The PDK used here is IHP SG13G2 with a modified .lib file: the timing, capacitance and power values were changed, while the .lef, .gds and wire RC files are unchanged. All results below are for the modified .lib, and differ from what the original PDK gives.

### config.mk
export PLATFORM = ihp-sg13g2
export DESIGN_NAME = mem_port_arbiter
export DESIGN_NICKNAME = d
export VERILOG_FILES = /design/src/rtl/mem_port_arbiter.sv
export SDC_FILE = /design/constraint.sdc
export NUM_CORES = 1
export LEC_CHECK = 0
export BUFFER_PORTS_ARGS = -buffer_cell sg13g2_buf_2
export CAP_MARGIN = 25
export CORE_ASPECT_RATIO = 1.75
export CORE_MARGIN = 24
export CORE_UTILIZATION = 35
export CTS_BUF_LIST = sg13g2_buf_4 sg13g2_buf_8
export DETAILED_ROUTE_END_ITERATION = 16
export GPL_ROUTABILITY_DRIVEN = 0
export LIB_FILES = /design/modified/sg13g2_stdcell_typ_1p20V_25C.lib
export PLACE_DENSITY = 0.95
export SYNTH_ARGS = -nofsm -noshare
export SYNTH_HDL_FRONTEND = slang
export SYNTH_SLANG_ARGS = --single-unit
### constraint.sdc
create_clock -name clk -period 1.2 [get_ports clk]
set_input_delay 0.06 -clock clk [delete_from_list [all_inputs] [get_ports clk]]
set_output_delay 0.06 -clock clk [all_outputs]
set_load 0.01 [all_outputs]
### src/rtl/mem_port_arbiter.sv
// Two-requester (CPU / loader) arbiter for the shared memory port.
// Optional atomic CPU lock hold enabled by defining MEM_ARB_LOCK_EN.
module mem_port_arbiter #(
    parameter int WIDTH        = 32,
    parameter int STARVE_LIMIT = 4
) (
    input  logic             clk,
    input  logic             rst,
    input  logic             cpu_req,
    input  logic             cpu_we,
    input  logic [WIDTH-1:0] cpu_addr,
    input  logic [WIDTH-1:0] cpu_wdata,
    input  logic             cpu_lock,
    output logic             cpu_gnt,
    output logic             cpu_rvalid,
    output logic [WIDTH-1:0] cpu_rdata,
    input  logic             ld_req,
    input  logic             ld_we,
    input  logic [WIDTH-1:0] ld_addr,
    input  logic [WIDTH-1:0] ld_wdata,
    output logic             ld_gnt,
    output logic             ld_rvalid,
    output logic [WIDTH-1:0] ld_rdata,
    output logic             mem_MemRead,
    output logic             mem_MemWrite,
    output logic [WIDTH-1:0] mem_addr,
    output logic [WIDTH-1:0] mem_WrData,
    input  logic [WIDTH-1:0] mem_RdData
);

    localparam logic [3:0] LIMIT = 4'(STARVE_LIMIT);

    logic [3:0] starve_cnt;
    logic [3:0] starve_nxt;
    logic       rd_valid;
    logic       rd_id;
    logic       lock_hold;
    logic       ld_pri;
    logic       cpu_win;
    logic       ld_win;
    logic       cpu_sel;
    logic       ld_sel;
    logic       rd_now;

`ifdef MEM_ARB_LOCK_EN
    logic locked_q;

    // Lock only blocks the loader while the CPU keeps cpu_lock asserted
    assign lock_hold = locked_q & cpu_lock;

    always_ff @(posedge clk or negedge rst) begin
        if (!rst)
            locked_q <= 1'b0;
        else if (!cpu_lock)
            locked_q <= 1'b0;
        else if (cpu_win)
            locked_q <= 1'b1;
    end
`else
    logic unused_lock;

    assign lock_hold   = 1'b0;
    assign unused_lock = cpu_lock;
`endif

    assign ld_pri  = (starve_cnt == LIMIT) & ~lock_hold;
    assign cpu_win = cpu_req & ~(ld_req & ld_pri);
    assign ld_win  = ld_req & ~cpu_win & ~lock_hold;

    assign cpu_sel = rst & cpu_win;
    assign ld_sel  = rst & ld_win;
    assign rd_now  = (cpu_sel & ~cpu_we) | (ld_sel & ~ld_we);

    always_comb begin
        starve_nxt = starve_cnt;
        if (lock_hold)
            starve_nxt = starve_cnt;
        else if (!ld_req || ld_win)
            starve_nxt = 4'd0;
        else if (cpu_win && starve_cnt != LIMIT)
            starve_nxt = starve_cnt + 4'd1;
    end

    always_ff @(posedge clk or negedge rst) begin
        if (!rst) begin
            starve_cnt <= 4'd0;
            rd_valid   <= 1'b0;
            rd_id      <= 1'b0;
        end else begin
            starve_cnt <= starve_nxt;
            rd_valid   <= rd_now;
            rd_id      <= ld_win;
        end
    end

    assign cpu_gnt = cpu_sel;
    assign ld_gnt  = ld_sel;

    always_comb begin
        mem_MemRead  = 1'b0;
        mem_MemWrite = 1'b0;
        mem_addr     = '0;
        mem_WrData   = '0;
        unique case (1'b1)
            cpu_sel: begin
                mem_MemRead  = ~cpu_we;
                mem_MemWrite = cpu_we;
                mem_addr     = cpu_addr;
                mem_WrData   = cpu_wdata;
            end
            ld_sel: begin
                mem_MemRead  = ~ld_we;
                mem_MemWrite = ld_we;
                mem_addr     = ld_addr;
                mem_WrData   = ld_wdata;
            end
            default: begin
                mem_MemRead  = 1'b0;
                mem_MemWrite = 1'b0;
            end
        endcase
    end

    // Return path: only the registered read owner sees mem_RdData
    assign cpu_rvalid = rst & rd_valid & ~rd_id;
    assign ld_rvalid  = rst & rd_valid & rd_id;
    assign cpu_rdata  = cpu_rvalid ? mem_RdData : '0;
    assign ld_rdata   = ld_rvalid ? mem_RdData : '0;

endmodule
### ihp-sg13g2_excerpts/config.mk
# Excerpt of ihp-sg13g2/config.mk
# A value set with ?= is a default, which the design's own settings replace.
export DONT_USE_CELLS += \
sg13g2_lgcp_1 \
sg13g2_sighold \
sg13g2_slgcp_1 \
sg13g2_dfrbp_2
export MIN_ROUTING_LAYER    ?= Metal2
export MAX_ROUTING_LAYER    ?= Metal5
### ihp-sg13g2_excerpts/tech.lef
# Excerpt of ihp-sg13g2/lef/sg13g2_tech.lef
LAYER Metal2
  TYPE ROUTING ;
  DIRECTION VERTICAL ;
  PITCH 0.48 ;
  WIDTH 0.20 ;
END Metal2
LAYER Metal3
  TYPE ROUTING ;
  DIRECTION HORIZONTAL ;
  PITCH 0.42 ;
  WIDTH 0.20 ;
END Metal3
LAYER Metal4
  TYPE ROUTING ;
  DIRECTION VERTICAL ;
  PITCH 0.48 ;
  WIDTH 0.20 ;
END Metal4
LAYER Metal5
  TYPE ROUTING ;
  DIRECTION HORIZONTAL ;
  PITCH 0.42 ;
  WIDTH 0.20 ;
END Metal5
# Excerpt of ihp-sg13g2/lef/sg13g2_stdcell.lef
SITE CoreSite
  CLASS CORE ;
  SIZE 0.48 BY 3.78 ;
END CoreSite
### ihp-sg13g2_excerpts/setRC.tcl
# Excerpt of ihp-sg13g2/setRC.tcl
# kohm/um and pF/um, for estimates until the routed wires are extracted.
set_layer_rc -layer Metal2 -resistance 2.53519E-03 -capacitance 1.69121E-04
set_layer_rc -layer Metal3 -resistance 1.54329E-03 -capacitance 1.82832E-04
set_layer_rc -layer Metal4 -resistance 6.31424E-04 -capacitance 1.66454E-04
set_layer_rc -layer Metal5 -resistance 6.84051E-04 -capacitance 8.57431E-05
set_wire_rc -signal -resistance 2.07259E-03 -capacitance 1.73072E-04
set_wire_rc -clock -resistance 2.48603E-03 -capacitance 1.44812E-04
### ihp-sg13g2_excerpts/modified/cells.lib
/* Modified .lib (not the original IHP SG13G2 values) */
/* An excerpt, not the whole library; the values are the modified ones that the flow read. Cells:
   for some kinds of gate, the type with the most total area after synthesis (run 1). Some cells of
   the worst setup path after layout (run 1) are included. Delay tables are given for some arcs of
   that path, cut to the rows and columns near its slews and loads. The other tables are samples,
   cut to their first index points. Everything else is left out. */
/* /design/modified/sg13g2_stdcell_typ_1p20V_25C.lib (modified) */
library (sg13g2_stdcell_typ_1p20V_25C) {
  delay_model : table_lookup;
  capacitive_load_unit (1,pf);
  leakage_power_unit : "1pW";
  time_unit : "1ns";
  voltage_unit : "1V";
  input_threshold_pct_fall : 50;
  input_threshold_pct_rise : 50;
  nom_voltage : 1.2;
  output_threshold_pct_fall : 50;
  output_threshold_pct_rise : 50;
  slew_lower_threshold_pct_fall : 20;
  slew_lower_threshold_pct_rise : 20;
  slew_upper_threshold_pct_fall : 80;
  slew_upper_threshold_pct_rise : 80;
  power_lut_template (POWER_7x7ds1) {
    variable_1 : input_transition_time;
    variable_2 : total_output_net_capacitance;
  }
  lu_table_template (TIMING_DELAY_7x7ds1) {
    variable_1 : input_net_transition;
    variable_2 : total_output_net_capacitance;
  }
  cell (sg13g2_a21oi_1) {
    area : 9.072;
    cell_leakage_power : 75.5548;
    pin (Y) {
      direction : "output";
      function : "!((A1*A2)+B1)";
      max_capacitance : 0.3;
      timing () {
        related_pin : "A1";
        timing_sense : negative_unate;
        timing_type : combinational;
        cell_rise (TIMING_DELAY_7x7ds1) {
          index_1 ("0.0966, 0.174");
          index_2 ("0.001, 0.0234");
          values ( \
            "0.0770067, 0.223832", \
            "0.0919408, 0.252759" \
          );
        }
      }
      internal_power () {
        related_pin : "B1";
        rise_power (POWER_7x7ds1) {
          index_1 ("0.0186, 0.0966");
          index_2 ("0.001, 0.0234");
          values ( \
            "0.00134492, 0.00161325", \
            "0.00130927, 0.00146401" \
          );
        }
      }
    }
    pin (A1) {
      direction : "input";
      capacitance : 0.00271253;
    }
    pin (A2) {
      direction : "input";
      capacitance : 0.00274454;
    }
    pin (B1) {
      direction : "input";
      capacitance : 0.00259046;
    }
  }
  cell (sg13g2_and2_1) {
    area : 9.072;
    cell_leakage_power : 86.6943;
    pin (X) {
      direction : "output";
      function : "(A*B)";
      max_capacitance : 0.3;
      timing () {
        related_pin : "A";
        timing_sense : positive_unate;
        timing_type : combinational;
        cell_rise (TIMING_DELAY_7x7ds1) {
          index_1 ("0.0186, 0.0966");
          index_2 ("0.001, 0.0234, 0.039");
          values ( \
            "0.0961314, 0.195869, 0.259238", \
            "0.142806, 0.243955, 0.307214" \
          );
        }
      }
      internal_power () {
        related_pin : "B";
        rise_power (POWER_7x7ds1) {
          index_1 ("0.0186, 0.0966, 0.174");
          index_2 ("0.001, 0.0234");
          values ( \
            "0.00460884, 0.00484622", \
            "0.00446344, 0.00467593", \
            "0.00443695, 0.00461408" \
          );
        }
      }
    }
    pin (A) {
      direction : "input";
      capacitance : 0.00211032;
    }
    pin (B) {
      direction : "input";
      capacitance : 0.00210498;
    }
  }
  cell (sg13g2_buf_16) {
    area : 45.36;
    cell_leakage_power : 1565.49;
    pin (X) {
      direction : "output";
      function : "A";
      max_capacitance : 4.8;
    }
    pin (A) {
      direction : "input";
      capacitance : 0.0175614;
    }
  }
  cell (sg13g2_buf_8) {
    area : 23.5872;
    pin (X) {
      direction : "output";
      function : "A";
      max_capacitance : 2.4;
      timing () {
        related_pin : "A";
        timing_sense : positive_unate;
        timing_type : combinational;
        cell_rise (TIMING_DELAY_7x7ds1) {
          index_1 ("0.0186, 0.0966, 0.174");
          index_2 ("0.001, 0.1872");
          values ( \
            "0.0731902, 0.168611", \
            "0.122719, 0.21968", \
            "0.154942, 0.254475" \
          );
        }
      }
    }
    pin (A) {
      direction : "input";
      capacitance : 0.00882275;
    }
  }
  cell (sg13g2_dfrbpq_1) {
    area : 48.9888;
    cell_leakage_power : 464.57;
    pin (Q) {
      direction : "output";
      function : "IQ";
      max_capacitance : 0.3;
    }
    pin (CLK) {
      direction : "input";
      capacitance : 0.00293586;
    }
    pin (D) {
      direction : "input";
      capacitance : 0.0015048;
    }
    pin (RESET_B) {
      direction : "input";
      capacitance : 0.00539186;
    }
    ff (IQ,IQN) {
      clear : "RESET_B'";
      clocked_on : "CLK";
      next_state : "D";
    }
  }
  cell (sg13g2_dfrbpq_2) {
    area : 50.8032;
    pin (Q) {
      direction : "output";
      function : "IQ";
      max_capacitance : 0.6;
      timing () {
        related_pin : "CLK";
        timing_sense : non_unate;
        timing_type : rising_edge;
        cell_fall (TIMING_DELAY_7x7ds1) {
          index_1 ("0.0186, 0.0966");
          index_2 ("0.001, 0.0468");
          values ( \
            "0.178472, 0.245211", \
            "0.218679, 0.285341" \
          );
        }
      }
    }
    pin (CLK) {
      direction : "input";
      capacitance : 0.0029458;
    }
    pin (D) {
      direction : "input";
      capacitance : 0.00150868;
    }
    pin (RESET_B) {
      direction : "input";
      capacitance : 0.00543856;
    }
    ff (IQ,IQN) {
      clear : "RESET_B'";
      clocked_on : "CLK";
      next_state : "D";
    }
  }
  cell (sg13g2_inv_1) {
    area : 5.4432;
    cell_leakage_power : 58.593;
    pin (Y) {
      direction : "output";
      function : "!(A)";
      max_capacitance : 0.3;
      timing () {
        related_pin : "A";
        timing_sense : negative_unate;
        timing_type : combinational;
        cell_rise (TIMING_DELAY_7x7ds1) {
          index_1 ("0.0186, 0.0966");
          index_2 ("0.001, 0.0234");
          values ( \
            "0.0172743, 0.0713134", \
            "0.0334601, 0.106998" \
          );
        }
      }
    }
    pin (A) {
      direction : "input";
      capacitance : 0.00212191;
    }
  }
  cell (sg13g2_nand3_1) {
    area : 9.072;
    cell_leakage_power : 92.4159;
    pin (Y) {
      direction : "output";
      function : "!(A*B*C)";
      max_capacitance : 0.3;
      timing () {
        related_pin : "B";
        timing_sense : negative_unate;
        timing_type : combinational;
        cell_fall (TIMING_DELAY_7x7ds1) {
          index_1 ("0.0186, 0.0966, 0.174");
          index_2 ("0.001, 0.0234");
          values ( \
            "0.0741076, 0.262214", \
            "0.110228, 0.31006", \
            "0.134047, 0.353909" \
          );
        }
      }
      internal_power () {
        related_pin : "C";
        rise_power (POWER_7x7ds1) {
          index_1 ("0.0186, 0.0966");
          index_2 ("0.001, 0.0234, 0.039");
          values ( \
            "0.00202568, 0.00203595, 0.00200183", \
            "0.00184282, 0.00194405, 0.00193906" \
          );
        }
      }
    }
    pin (A) {
      direction : "input";
      capacitance : 0.00233261;
    }
    pin (B) {
      direction : "input";
      capacitance : 0.00243769;
    }
    pin (C) {
      direction : "input";
      capacitance : 0.00241313;
    }
  }
  cell (sg13g2_nor2_1) {
    area : 7.2576;
    cell_leakage_power : 97.0205;
    pin (Y) {
      direction : "output";
      function : "!(A+B)";
      max_capacitance : 0.3;
      timing () {
        related_pin : "A";
        timing_sense : negative_unate;
        timing_type : combinational;
        cell_rise (TIMING_DELAY_7x7ds1) {
          index_1 ("0.0186, 0.0966, 0.174");
          index_2 ("0.001, 0.0234, 0.039");
          values ( \
            "0.0331388, 0.136604, 0.20753", \
            "0.0518324, 0.161192, 0.232356", \
            "0.0619897, 0.182645, 0.254717" \
          );
        }
      }
    }
    pin (A) {
      direction : "input";
      capacitance : 0.00243254;
    }
    pin (B) {
      direction : "input";
      capacitance : 0.00233525;
    }
  }
  cell (sg13g2_o21ai_1) {
    area : 9.072;
    cell_leakage_power : 121.574;
    pin (Y) {
      direction : "output";
      function : "!((A1+A2)*B1)";
      max_capacitance : 0.3;
      timing () {
        related_pin : "A2";
        timing_sense : negative_unate;
        timing_type : combinational;
        cell_rise (TIMING_DELAY_7x7ds1) {
          index_1 ("0.0186, 0.0966");
          index_2 ("0.001, 0.0234");
          values ( \
            "0.061408, 0.227182", \
            "0.0922923, 0.264592" \
          );
        }
      }
    }
    pin (A1) {
      direction : "input";
      capacitance : 0.00249495;
    }
    pin (A2) {
      direction : "input";
      capacitance : 0.00247204;
    }
    pin (B1) {
      direction : "input";
      capacitance : 0.00237513;
    }
  }
  cell (sg13g2_or2_1) {
    area : 9.072;
    cell_leakage_power : 144.768;
    pin (X) {
      direction : "output";
      function : "(A+B)";
      max_capacitance : 0.3;
      timing () {
        related_pin : "A";
        timing_sense : positive_unate;
        timing_type : combinational;
        cell_rise (TIMING_DELAY_7x7ds1) {
          index_1 ("0.0186, 0.0966");
          index_2 ("0.001, 0.0234, 0.039");
          values ( \
            "0.0417114, 0.0905323, 0.122673", \
            "0.0692125, 0.118421, 0.1506" \
          );
        }
      }
    }
    pin (A) {
      direction : "input";
      capacitance : 0.00254281;
    }
    pin (B) {
      direction : "input";
      capacitance : 0.00236603;
    }
  }
  cell (sg13g2_xnor2_1) {
    area : 14.5152;
    cell_leakage_power : 149.971;
    pin (Y) {
      direction : "output";
      function : "!(A^B)";
      max_capacitance : 0.3;
      timing () {
        related_pin : "A";
        timing_sense : non_unate;
        timing_type : combinational;
        cell_rise (TIMING_DELAY_7x7ds1) {
          index_1 ("0.0186, 0.0966, 0.174");
          index_2 ("0.001, 0.0234");
          values ( \
            "0.0603797, 0.206921", \
            "0.090951, 0.242627", \
            "0.109942, 0.273467" \
          );
        }
      }
    }
    pin (A) {
      direction : "input";
      capacitance : 0.00427256;
    }
    pin (B) {
      direction : "input";
      capacitance : 0.00386712;
    }
  }
}
(results with the modified .lib)
-- Word level (Yosys, flattened, before mapping)
Index checks and enable logic that the tools add are counted.
Widths: inputs -> output; s select.
- add/subtract/negate cells: 1
- equal/unequal tests: 2
- muxes and demuxes: 8
- bitwise logic cells: 16
- reduce and logical (&&, ||, !) cells: 4
- operator list (operator ; number):
    $pmux 32 s2 ; 2
    $mux 32 ; 2
    $and 1x1->1 ; 10
    $mux 4 ; 2
    $not 1->1 ; 5
    $add 4x1->4 const B ; 1
    $eq 4x3->1 const B ; 1
    $ne 4x3->1 const B ; 1
    $pmux 1 s2 ; 2
    $reduce_bool 2->1 ; 1
    $logic_and 1x1->1 ; 1
    $logic_not 1->1 ; 1
    $logic_or 1x1->1 ; 1
    $or 1x1->1 ; 1
- register bits after elaboration: 6
- output and inout port bits: 134
- word-level logic and storage cells: 34

-- Depth between registers and ports, before layout
Gate-level depths: netlist (run 1).
- depth in word-level cells: 9
- depth in mapped cells: 7

-- Worst setup path before layout (run 1)
No wires, ideal clock.
- kind: reg-to-reg
- start point: register starve_cnt[0]
- end point: register rd_valid
- setup time: 0.165 ns
- arrival time: 1.036 ns
- data required time: 1.035 ns
- setup slack: -0.001 ns
- stages on the path, launching flop included: 8
- path buffers: 3
- cells stage by stage: dfrbpq_1 > nand2b_1 > o21ai_1 > buf_4 > buf_16 > buf_16 > nand3b_1 > a21oi_1
- cells in the longest elaborated chain, start to end: 9
- ends and longest elaborated chain (what ; line ; RTL):
    from (decl) ; 33 ; logic [3:0] starve_cnt;
    from (signal assigned) ; 90 ; starve_cnt <= starve_nxt;
    $eq 4x3->1 (*) ; 66 ; assign ld_pri = (starve_cnt == LIMIT) & ~lock_hold;
    $and 1x1->1 (*) ; 67 ; assign cpu_win = cpu_req & ~(ld_req & ld_pri);
    $not 1->1 (*) ; 67 ;
    $and 1x1->1 (*) ; 67 ;
    $not 1->1 ; 68 ; assign ld_win = ld_req & ~cpu_win & ~lock_hold;
    $and 1x1->1 ; 68 ;
    $and 1x1->1 ; 71 ; assign ld_sel = rst & ld_win;
    $and 1x1->1 ; 72 ; assign rd_now = (cpu_sel & ~cpu_we) | (ld_sel & ~ld_we);
    $or 1x1->1 (*) ; 72 ;
    to (signal assigned) ; 91 ; rd_valid <= rd_now;
    to (decl) ; 35 ; logic rd_valid;
Mark *: on every way between the ends. The rest lies on a longest branch, timed or not.
A chain may end at the register's enable or synchronous reset.

-- Worst setup path in the final report (run 1)
- start point: register starve_cnt[0]
- end point: output mem_WrData[13]
- cells in the longest elaborated chain, start to end: 8
- ends and longest elaborated chain (what ; line ; RTL):
    $eq 4x3->1 (*) ; 66 ;
    $and 1x1->1 (*) ; 67 ;
    $not 1->1 (*) ; 67 ;
    $and 1x1->1 (*) ; 67 ;
    $not 1->1 ; 68 ;
    $and 1x1->1 ; 68 ;
    $and 1x1->1 ; 71 ;
    $pmux 32 s2 (*) ; 104 ; unique case (1'b1)
    to (decl) ; 27 ; output logic [WIDTH-1:0] mem_WrData,
Marks and branches as above.

-- Use of the excerpt's cells after synthesis (run 1)
- instances and area (cell type ; number ; area (um^2)):
    nand3_1 ; 131 ; 1188.4
    a21oi_1 ; 67 ; 607.8
    and2_1 ; 66 ; 598.8
    dfrbpq_1 ; 6 ; 293.9
    buf_16 ; 4 ; 181.4
    nor2_1 ; 4 ; 29.0
    buf_8 ; 1 ; 23.6
    inv_1 ; 3 ; 16.3
    xnor2_1 ; 1 ; 14.5
    o21ai_1 ; 1 ; 9.1
    or2_1 ; 1 ; 9.1
    types not in the excerpt (11) ; 52 ; 499.0
    all cells ; 337 ; 3470.9

-- Worst setup path after layout (run 1), arc by arc
Extracted parasitics: loads include the wires, and delays are computed at the effective capacitance, not at the whole load.
- kind: reg-to-output
- launch clock arrival: 0.2169 ns
- arcs (cell type ; arc ; edges ; input wire delay (ns) ; slew at the input (ns) ; load (pF) ; cell delay (ns)):
    dfrbpq_2 ; CLK -> Q ; rise -> fall ; 0.0000 ; 0.0416 ; 0.0088 ; 0.2017
    nand2b_1 ; A_N -> Y ; fall -> fall ; 0.0001 ; 0.0295 ; 0.0033 ; 0.1070
    o21ai_1 ; A2 -> Y ; fall -> rise ; 0.0000 ; 0.0512 ; 0.0137 ; 0.1696
    buf_2 ; A -> X ; rise -> rise ; 0.0001 ; 0.1739 ; 0.0247 ; 0.2034
    buf_8 ; A -> X ; rise -> rise ; 0.0003 ; 0.0837 ; 0.0286 ; 0.1288
    buf_16 ; A -> X ; rise -> rise ; 0.0005 ; 0.0391 ; 0.0312 ; 0.0941
    nand3_1 ; B -> Y ; rise -> fall ; 0.0004 ; 0.0294 ; 0.0058 ; 0.1197
    a21oi_1 ; A1 -> Y ; fall -> rise ; 0.0000 ; 0.1214 ; 0.0045 ; 0.1054
    buf_2 ; A -> X ; rise -> rise ; 0.0000 ; 0.0915 ; 0.0148 ; 0.1472
- arrival time: 1.4954 ns
- data required time: 1.1400 ns
- setup slack: -0.3554 ns

(results with the modified .lib)
==> run_results.csv, run 1 <==
group,metric,value,unit
pwr,power_frac_comb,68.3,%
logic_synthesis,ys_ff_latch,6,
logic_synthesis,avgSynthCellArea,10.3,um2
pwr,seq_power_share,19.0,%
drt,routed_wl,22.0,mm
drt,antenna_left,0,
grt,gr-total-overflow,0,
floorplan,rows,34,
floorplan,io-pin-count,301,
timing,relSlewSlack,91.0,%
floorplan,start_util,36.1,%
critical_path,cp_max_fo,8,
timing,rsz0062_at_grt,"yes",
drt,route.metal3.wl,8.57,mm
timing,setup_viol,106,
outcome,violations,"setup timing",
timing,fin_setup_tns,-21.97,ns
timing,finalCritPeriodShare,130,%
timing,drv_fanout,0,
critical_path,end_kind,"output pin",
floorplan,fp.dieH,180,um
timing,fmax,643,MHz
final_layout,drive_gt1_share,51.9,%
timing,hold_violations,0,
grt,grt_use_total,12.5,%
final_layout,ff_latch_area,298,um2
final_layout,multiInputGateArea,2620,um2
pwr,clkPwrFrac,12.8,%
logic_synthesis,synth_top_area_cell,"nand3_1",
timing,fin_worst_skew,0.00270,ns
critical_path,critPathSlowestCell,"dfrbpq_2",
grt,grt_pass1_wl,29.8,mm
pwr,leakage,201,nW
drt,wl_metal4,1.41,mm
placement,port_buffers,299,
clock_tree,cts_tree,"done",
logic_synthesis,synthesis.nets,504,
worst_hold_path,min_path_type,"input pin to async pin",
critical_path,startpoint,"starve_cnt[0]$_DFF_PN0_",
drt,wl_metal2,12.0,mm
logic_synthesis,syn_area,3470,um2
drt,dr_total_vias,4053,
outcome,status,"finished with violations",
grt,grt_max_degree,9,
critical_path,r2r_slack,-0.04,ns
clock_tree,clk_latency,0.22,ns
drt,routedWlPerCell,31.5,um
pwr,p_switching,0.000357,W
final_layout,fin_nets,869,
final_layout,num-fill-cells,459,
drt,dr.pass1.iters,4,
critical_path,crit_path_max_incr_delay,0.20,ns
logic_synthesis,synth_top_area_share,34.2,%
logic_synthesis,ys_seq_area_share,8.47,%
final_layout,synthToLayoutAreaGrowth,108,%
final_layout,final_core_util,74.8,%
clock_tree,ctsLongestPathBuffers,2,
timing,finalMaxSlewViolations,0,
clock_tree,clk_pin_slew,0.04,ns
flow_run,maxCapViolCount,0,
critical_path,worstPathRequired,1.14,ns
drt,routed_via_density,5.79,
clock_tree,cts_buffers,3,
critical_path,cp.arrival,1.50,ns
timing,timing.final.ws_setup,-0.355,ns
critical_path,critPathKind,"flip-flop to output pin",
timing,min_period,1.56,ns
floorplan,n_tap_cell,0,
drt,dr.max_layer_used,"Metal4",
logic_synthesis,ys_types,22,
logic_synthesis,yosys-top-cells-area,"nand3_1 (34%), a21oi_1 (18%), and2_1 (17%)",
critical_path,crit_top_cell,"buf_2",
clock_tree,h-tree-depth,1,
logic_synthesis,yosys_warnings,1,
grt,antenna_found_initial,0,
timing,holdWs,0.0728,ns
final_layout,n_antenna_cell,0,
grt,grt_pass1_vias,3710,
critical_path,path_cells,"nand2b_1, o21ai_1, buf_2, buf_8, buf_16, nand3_1, a21oi_1, buf_2",
critical_path,r2r-end,"rd_valid$_DFF_PN0_",
placement,dpl_worst_slack,-0.227,ns
critical_path,critical_path.endpoint,"mem_WrData[13]",
critical_path,startpoint_type,"flip-flop",
critical_path,timing.rr.start,"starve_cnt[0]$_DFF_PN0_",
clock_tree,postCtsHoldBufs,0,
floorplan,fp.coreArea,9620,um2
timing,tightest_slew,0.224,ns
placement,dp_hpwl,18.6,mm
critical_path,reg2reg_depth,6,
logic_synthesis,synth_cells,337,
pwr,p_int,0.000416,W
pwr,power.density,107,nW/um2
pwr,swShare,46.2,%
pwr,peakVddDrop,2.06,mV
clock_tree,cts_root_buf,"buf_4",
clock_tree,cts_sinks,6,
floorplan,die_w,123,um
drt,drc,0,
floorplan,die_area,22200,um2
drt,initialDrtViolationCount,318,
[flip-flops by register name, indices dropped and copies added, names as in the netlist]
register and cells:
rd_id 1, starve_cnt 4, rd_valid 1
[synthesized netlist by cell type (all sizes together)]
master and count:
xor2 1, and3 2, nand2 1, inv 3, or2 1, and2 67, o21ai 1, dfrbpq 6
xnor2 1, nor2 4, buf 44, nor3 3, nand3 131, nand3b 2, nand2b 2, nand4 1
a21oi 67
[placed cells by master (no fill, tap or decap), types with 2 or more instances in the layout]
cell and instances:
nand2b_1 2, buf_8 25, buf_1 51, dfrbpq_2 2
buf_2 314, buf_16 7, buf_4 10, nand3b_1 2
nor2_1 3, a21oi_1 65, inv_1 3, nor3_1 2
dfrbpq_1 4, a21oi_2 2, nand3_1 131, and3_1 2
and2_1 66
[stage by stage]
step | instance area (um2) | cells | total power [W]
after CTS | 6930 | 695 | 0.000746
after global placement | 6480 | 677 | 0.000603
after global routing | 7200 | 700 | 0.000838
final | 7200 | 700 | 0.000773
after floorplan | 3480 | 337 | 0.000351
after detailed placement | 6490 | 679 | 0.000627
[cell families (layout without fill, tap and decap cells)]
family / count (synthesis) / after routing / synth area share (%)
buffers and inverters: 47 / 410 / 16.7
DFF: 6 / 6 / 8.47
xor gates and xnor gates: 2 / 2 / 0.836
AOI/OAI and AO/OA: 68 / 68 / 17.8
and+or+nand+nor: 214 / 214 / 56.2
[worst min path at each step]
| stage | end | from | slack, ns | cells past startpoint |
|---|---|---|---|---|
| floorplan | rd_id$_DFF_PN0_ | rst | 0.16 | 0 |
| global placement | rd_id$_DFF_PN0_ | rst | 0.29 | 1 |
| detailed placement | rd_id$_DFF_PN0_ | rst | 0.29 | 1 |
| CTS | rd_id$_DFF_PN0_ | rst | 0.07 | 1 |
| global route | rd_id$_DFF_PN0_ | rst | 0.07 | 1 |
| finish | rd_id$_DFF_PN0_ | rst | 0.07 | 1 |
[cell type report]
cell class | count | area share [%]
inverters | 3 | 0.227
flip-flops and latches | 6 | 4.13
repair buffers | 404 | 58.7
multi-input cells | 284 | 36.3
clock buffers | 3 | 0.605
[timing repair]
item,CTS,global route
pin swaps,47,45
endpoints found under the setup margin,113,133
setup buffers,13,6
resized for setup,35,28
[power groups by stage]
stage / clock network (W) / registers [W] / logic, W
6_report: 0.0000987 / 0.000146 / 0.000528
5_1_grt: 0.000114 / 0.000147 / 0.000577
4_1_cts: 0.000102 / 0.000146 / 0.000498
3_5_place_dp: 0 / 0.000147 / 0.000479
3_3_place_gp: 0 / 0.000147 / 0.000456
2_1_floorplan: 0 / 0.000148 / 0.000203
[routing by layer]
layer | global-route usage (%) | vias to the layer above
Metal3 | 17.1 | 250
Metal2 | 35.0 | 1884
Metal5 | 0 | -
Metal1 | - | 1919
Metal4 | 0.584 | 0
[worst max-delay path, delay by kind of cell, from the launching register on]
kind / cells / cell delay, ns
and+or+nand+nor: 2 / 0.23
AOI/OAI and AO/OA: 2 / 0.28
buffers and inverters: 4 / 0.57
DFF: 1 / 0.20
(Power assumes the default switching activity.)
==> run 2: changes to the inputs <==
--- a/config.mk
+++ b/config.mk
@@ -15,6 +15,8 @@
 export GPL_ROUTABILITY_DRIVEN = 0
 export LIB_FILES = /design/modified/sg13g2_stdcell_typ_1p20V_25C.lib
 export PLACE_DENSITY = 0.95
+export RECOVER_POWER = 100
+export SLEW_MARGIN = 20
 export SYNTH_ARGS = -nofsm -noshare
 export SYNTH_HDL_FRONTEND = slang
 export SYNTH_SLANG_ARGS = --single-unit
(results with the modified .lib)
==> run_results.csv, run 2 (synthesis results as in run 1) <==
group,metric,value,unit
drt,initialDrtViolationCount,322,
timing,fin_worst_skew,0.00273,ns
drt,antenna_left,0,
clock_tree,cts_root_buf,"buf_4",
drt,dr.pass1.iters,4,
floorplan,fp.coreArea,9620,um2
final_layout,design_area,7180,um2
timing,timing.final.ws_setup,-0.355,ns
clock_tree,h-tree-depth,1,
timing,rsz0062_at_grt,"yes",
floorplan,start_util,36.1,%
final_layout,drive_gt1_share,51.4,%
final_layout,largest_reg_flops,4,
clock_tree,clk_latency,0.22,ns
timing,tightest_slew,0.223,ns
final_layout,top_regs,"starve_cnt x4, rd_id x1, rd_valid x1",
grt,antenna_found_initial,0,
drt,routed_via_density,5.78,
drt,dr_total_vias,4049,
grt,grt_use_total,12.5,%
drt,routed_wl,22.0,mm
timing,hold_violations,0,
timing,fmax,643,MHz
timing,setup_viol,119,
clock_tree,cts_buffers,3,
pwr,leakage,200,nW
placement,post_dp_cell_area,6490,um2
placement,dp_hpwl,18.6,mm
critical_path,reg2reg_depth,7,
timing,finalCritPeriodShare,130,%
timing,drv_fanout,0,
critical_path,end_kind,"output pin",
final_layout,num-fill-cells,464,
floorplan,die_w,123,um
outcome,violations,"setup timing",
clock_tree,cts_tree,"done",
drt,wl_metal4,1.41,mm
drt,wl_metal2,12.0,mm
placement,port_buffers,299,
placement,dpl_worst_slack,-0.227,ns
timing,fin_setup_tns,-24.41,ns
pwr,peakVddDrop,2.06,mV
grt,grt_pass1_vias,3710,
clock_tree,clk_pin_slew,0.04,ns
pwr,power.density,107,nW/um2
floorplan,n_tap_cell,0,
critical_path,worstPathRequired,1.14,ns
grt,gr-total-overflow,0,
grt,grt_pass1_wl,29.8,mm
clock_tree,cts_sinks,6,
drt,route.metal3.wl,8.57,mm
timing,finalMaxSlewViolations,0,
grt,grt_max_degree,9,
critical_path,startpoint_type,"flip-flop",
critical_path,cp_max_fo,8,
outcome,status,"finished with violations",
floorplan,fp.dieH,180,um
critical_path,timing.rr.start,"starve_cnt[1]$_DFF_PN0_",
critical_path,critPathKind,"flip-flop to output pin",
timing,relSlewSlack,91.1,%
pwr,total_power,0.000772,W
timing,holdWs,0.125,ns
final_layout,fin_nets,869,
final_layout,final_common_cell,"buf_2",
clock_tree,ctsLongestPathBuffers,2,
final_layout,n_antenna_cell,0,
floorplan,io-pin-count,301,
final_layout,largest-register,"starve_cnt",
floorplan,rows,34,
critical_path,r2r-end,"rd_valid$_DFF_PN0_",
final_layout,synthToLayoutAreaGrowth,107,%
critical_path,cp.arrival,1.50,ns
floorplan,die_area,22200,um2
drt,drc,0,
final_layout,final_cell_mix,"buf_2 (312), nand3_1 (131), and2_1 (66)",
drt,routedWlPerCell,31.5,um
critical_path,r2r_slack,-0.04,ns
timing,min_period,1.56,ns
flow_run,maxCapViolCount,0,
worst_hold_path,min_path_type,"input pin to async pin",
## run 2: changes by cell type in the layout (fill, tap and decap cells not counted)
cell,delta
buf_8,-1
buf_2,-2
buf_1,+3
## run 2: metal layers
metal | vias up | share of wire [%] | track usage [%]
Metal5 | - | 0 | 0
Metal1 | 1920 | - | -
Metal2 | 1884 | 55 | 35.0
Metal4 | 0 | 6.4 | 0.584
Metal3 | 245 | 39 | 17.1
## run 2: what timing repair did
| action | in CTS | in global routing |
|---|---|---|
| resized for setup | 35 | 28 |
| hold buffers | 0 | 0 |
| setup buffers | 13 | 6 |
| pin swaps | 47 | 45 |
| endpoints found under the setup margin | 113 | 133 |
## run 2: final cells by class
type | instances | area [um2] | share of cell area, %
Multi-Input combinational cell | 284 | 2620 | 36.4
Clock buffer | 3 | 43.5 | 0.606
Timing Repair Buffer | 404 | 4210 | 58.6
Inverter | 3 | 16.3 | 0.227
Sequential cell | 6 | 298 | 4.14
## run 2: how the worst max path moves through the flow
| stage | slack, ns | to | from | cells past startpoint |
|---|---|---|---|---|
| 2_1_floorplan | 0.02 | rd_valid$_DFF_PN0_ | starve_cnt[0]$_DFF_PN0_ | 7 |
| 3_3_place_gp | -0.1 | mem_addr[3] | starve_cnt[1]$_DFF_PN0_ | 8 |
| 3_5_place_dp | -0.23 | mem_WrData[9] | starve_cnt[0]$_DFF_PN0_ | 8 |
| 4_1_cts | -0.36 | mem_WrData[9] | starve_cnt[0]$_DFF_PN0_ | 8 |
| 5_1_grt | -0.47 | mem_WrData[15] | starve_cnt[0]$_DFF_PN0_ | 8 |
| 6_report | -0.36 | mem_WrData[13] | starve_cnt[0]$_DFF_PN0_ | 8 |
## run 2: metrics by stage
stage	util, %	cells
6_report	74.6	700
4_1_cts	72.1	695
2_1_floorplan	-	337
5_1_grt	74.6	700
3_5_place_dp	67.5	679
3_3_place_gp	67.3	677
## run 2: where the power goes
group           total, W  internal (W)  switching [W]
logic           0.000527      0.000220       0.000306
clock network  0.0000987     0.0000500      0.0000487
registers       0.000146      0.000145     0.00000181
## run 2: critical path: stages (launching register included)
cell and delay [ns]:
dfrbpq_2 0.20, nand2b_1 0.11, o21ai_1 0.17, buf_2 0.20, buf_8 0.13, buf_16 0.09, nand3_1 0.12, a21oi_1 0.11
buf_2 0.15
==> run 3: changes to the inputs <==
--- a/config.mk
+++ b/config.mk
@@ -10,7 +10,6 @@
 export CORE_ASPECT_RATIO = 1.75
 export CORE_MARGIN = 24
 export CORE_UTILIZATION = 35
-export CTS_BUF_LIST = sg13g2_buf_4 sg13g2_buf_8
 export DETAILED_ROUTE_END_ITERATION = 16
 export GPL_ROUTABILITY_DRIVEN = 0
 export LIB_FILES = /design/modified/sg13g2_stdcell_typ_1p20V_25C.lib
==> constraint.sdc (replaced) <==
create_clock -name clk -period 1.2 [get_ports clk]
set_input_delay 0.06 -clock clk [delete_from_list [all_inputs] [get_ports clk]]
set_output_delay 0.06 -clock clk [all_outputs]
set_load 0.005 [all_outputs]
(results with the modified .lib)
==> run_results.csv, run 3 (synthesis results as in run 1) <==
group,metric,value,unit
worst_hold_path,whs_endpoint,"rd_valid$_DFF_PN0_",
drt,antenna_left,0,
timing,fmax,626,MHz
worst_hold_path,hold_depth,4,
final_layout,drive_gt1_share,50.8,%
floorplan,start_util,36.1,%
timing,rsz0062_at_grt,"yes",
grt,antenna_found_initial,0,
grt,grt_max_degree,9,
critical_path,cp_max_fo,8,
drt,routed_wl,21.4,mm
clock_tree,postCtsHoldBufs,0,
critical_path,timing.rr.start,"starve_cnt[2]$_DFF_PN0_",
drt,routed_via_density,5.60,
clock_tree,clk_latency,0.22,ns
drt,dr_total_vias,3904,
pwr,power.density,102,nW/um2
critical_path,r2r-end,"rd_valid$_DFF_PN0_",
critical_path,end_kind,"output pin",
placement,dp_hpwl,18.5,mm
critical_path,critPathSlowestCell,"nand4_1",
drt,dr.pass1.iters,4,
outcome,status,"finished with violations",
outcome,violations,"setup timing",
clock_tree,cts_buffers,3,
placement,dp_cells,678,
floorplan,fp.coreArea,9620,um2
placement,port_buffers,299,
critical_path,critPathTopFamily,"buffers and inverters",
grt,grt_pass1_wl,29.5,mm
floorplan,rows,34,
critical_path,r2r_slack,-0.21,ns
drt,initialDrtViolationCount,271,
clock_tree,cts_root_buf,"buf_4",
final_layout,n_antenna_cell,0,
timing,setup_viol,114,
final_layout,final_core_util,75.2,%
final_layout,num-fill-cells,458,
final_layout,fin_nets,866,
clock_tree,cts_sinks,6,
pwr,peakVddDrop,3.45,mV
final_layout,instances_no_fill,697,
pwr,leakage,200,nW
grt,gr-total-overflow,0,
floorplan,n_tap_cell,0,
floorplan,die_area,22200,um2
clock_tree,clk_pin_slew,0.04,ns
critical_path,path_cells,"buf_1, nand4_1, buf_4, buf_8, buf_16, nand3b_1, a21oi_1, buf_2",
critical_path,critPathKind,"flip-flop to output pin",
clock_tree,cts_tree,"done",
critical_path,worstPathRequired,1.14,ns
drt,drc,0,
critical_path,reg2reg_depth,8,
grt,grt_pass1_vias,3662,
timing,fin_worst_skew,0.00210,ns
timing,hold_violations,0,
flow_run,maxCapViolCount,0,
clock_tree,ctsLongestPathBuffers,2,
final_layout,final_cell_mix,"buf_2 (309), nand3_1 (131), a21oi_1 (67)",
final_layout,final_common_cell,"buf_2",
critical_path,startpoint_type,"flip-flop",
final_layout,largest_reg_flops,4,
final_layout,synthToLayoutAreaGrowth,109,%
timing,min_period,1.60,ns
timing,timing.final.ws_setup,-0.398,ns
final_layout,largest-register,"starve_cnt",
critical_path,cp.arrival,1.54,ns
critical_path,crit_path_max_incr_delay,0.26,ns
clock_tree,h-tree-depth,1,
worst_hold_path,hold_start,"cpu_we",
critical_path,cp_num_buf_inv,5,
timing,drv_fanout,0,
timing,tightest_slew,0.262,ns
critical_path,startpoint,"starve_cnt[2]$_DFF_PN0_",
timing,fin_setup_tns,-25.66,ns
timing,relSlewSlack,89.6,%
timing,finalCritPeriodShare,133,%
floorplan,io-pin-count,301,
final_layout,top_regs,"starve_cnt x4, rd_id x1, rd_valid x1",
drt,routedWlPerCell,30.7,um
placement,post_dp_cell_area,6460,um2
floorplan,fp.dieH,180,um
final_layout,design_area,7240,um2
grt,grt_use_total,12.3,%
floorplan,die_w,123,um
worst_hold_path,min_path_type,"input pin to flip-flop",
timing,finalMaxSlewViolations,0,
## run 3: cell types whose count changed in the layout (fill, tap and decap cells not counted), sizes merged
cell | before | now
buf | 407 | 404
## run 3: worst max-delay path by stage
stage | slack, ns | to | cells past startpoint
after floorplan | 0.05 | rd_valid$_DFF_PN0_ | 7
after global placement | -0.19 | mem_addr[2] | 7
after detailed placement | -0.34 | mem_addr[11] | 8
after CTS | -0.40 | mem_MemRead | 8
after global routing | -0.48 | mem_WrData[3] | 8
final | -0.40 | mem_MemRead | 8
## run 3: final cells by class
cell class | instances | area [um2] | share of cell area (%)
Clock buffer | 3 | 43.5 | 0.602
Inverter | 3 | 16.3 | 0.226
Sequential cell | 6 | 298 | 4.11
Multi-Input combinational cell | 284 | 2600 | 36.0
Timing Repair Buffer | 401 | 4280 | 59.1
## run 3: report_power, final
part	switching (W)	total (W)	internal (W)
clock	0.0000533	0.000103	0.0000500
combinational	0.000270	0.000486	0.000215
sequential	0.00000201	0.000146	0.000144
## run 3: metal layers
| layer | share of wire [%] | GRT usage, % | vias up | wire [um] |
|---|---|---|---|---|
| Metal5 | 0.014 | 0 | - | 3 |
| Metal4 | 4.7 | 0.216 | 4 | 1010 |
| Metal3 | 41 | 17.1 | 174 | 8690 |
| Metal2 | 55 | 34.6 | 1816 | 11700 |
| Metal1 | - | - | 1910 | - |
## run 3: metrics by stage
step | hold slack (ns) | setup slack (ns) | total power [W]
5_1_grt | 0.225 | -0.485 | 0.000799
3_3_place_gp | 0.344 | -0.192 | 0.000571
6_report | 0.208 | -0.398 | 0.000736
3_5_place_dp | 0.352 | -0.336 | 0.000591
4_1_cts | 0.207 | -0.400 | 0.000719
2_1_floorplan | 0.164 | 0.0452 | 0.000323
## run 3: tightest hold or removal path, cell delays in order
cell	delay, ns
buf_2	0.07
nand3b_1	0.10
a21oi_1	0.07
buf_1	0.09
## run 3: what timing repair did
action                                  CTS  global route
setup buffers                            49             3
endpoints found under the setup margin  118           129
resized for setup                        54            20
pin swaps                                99            57
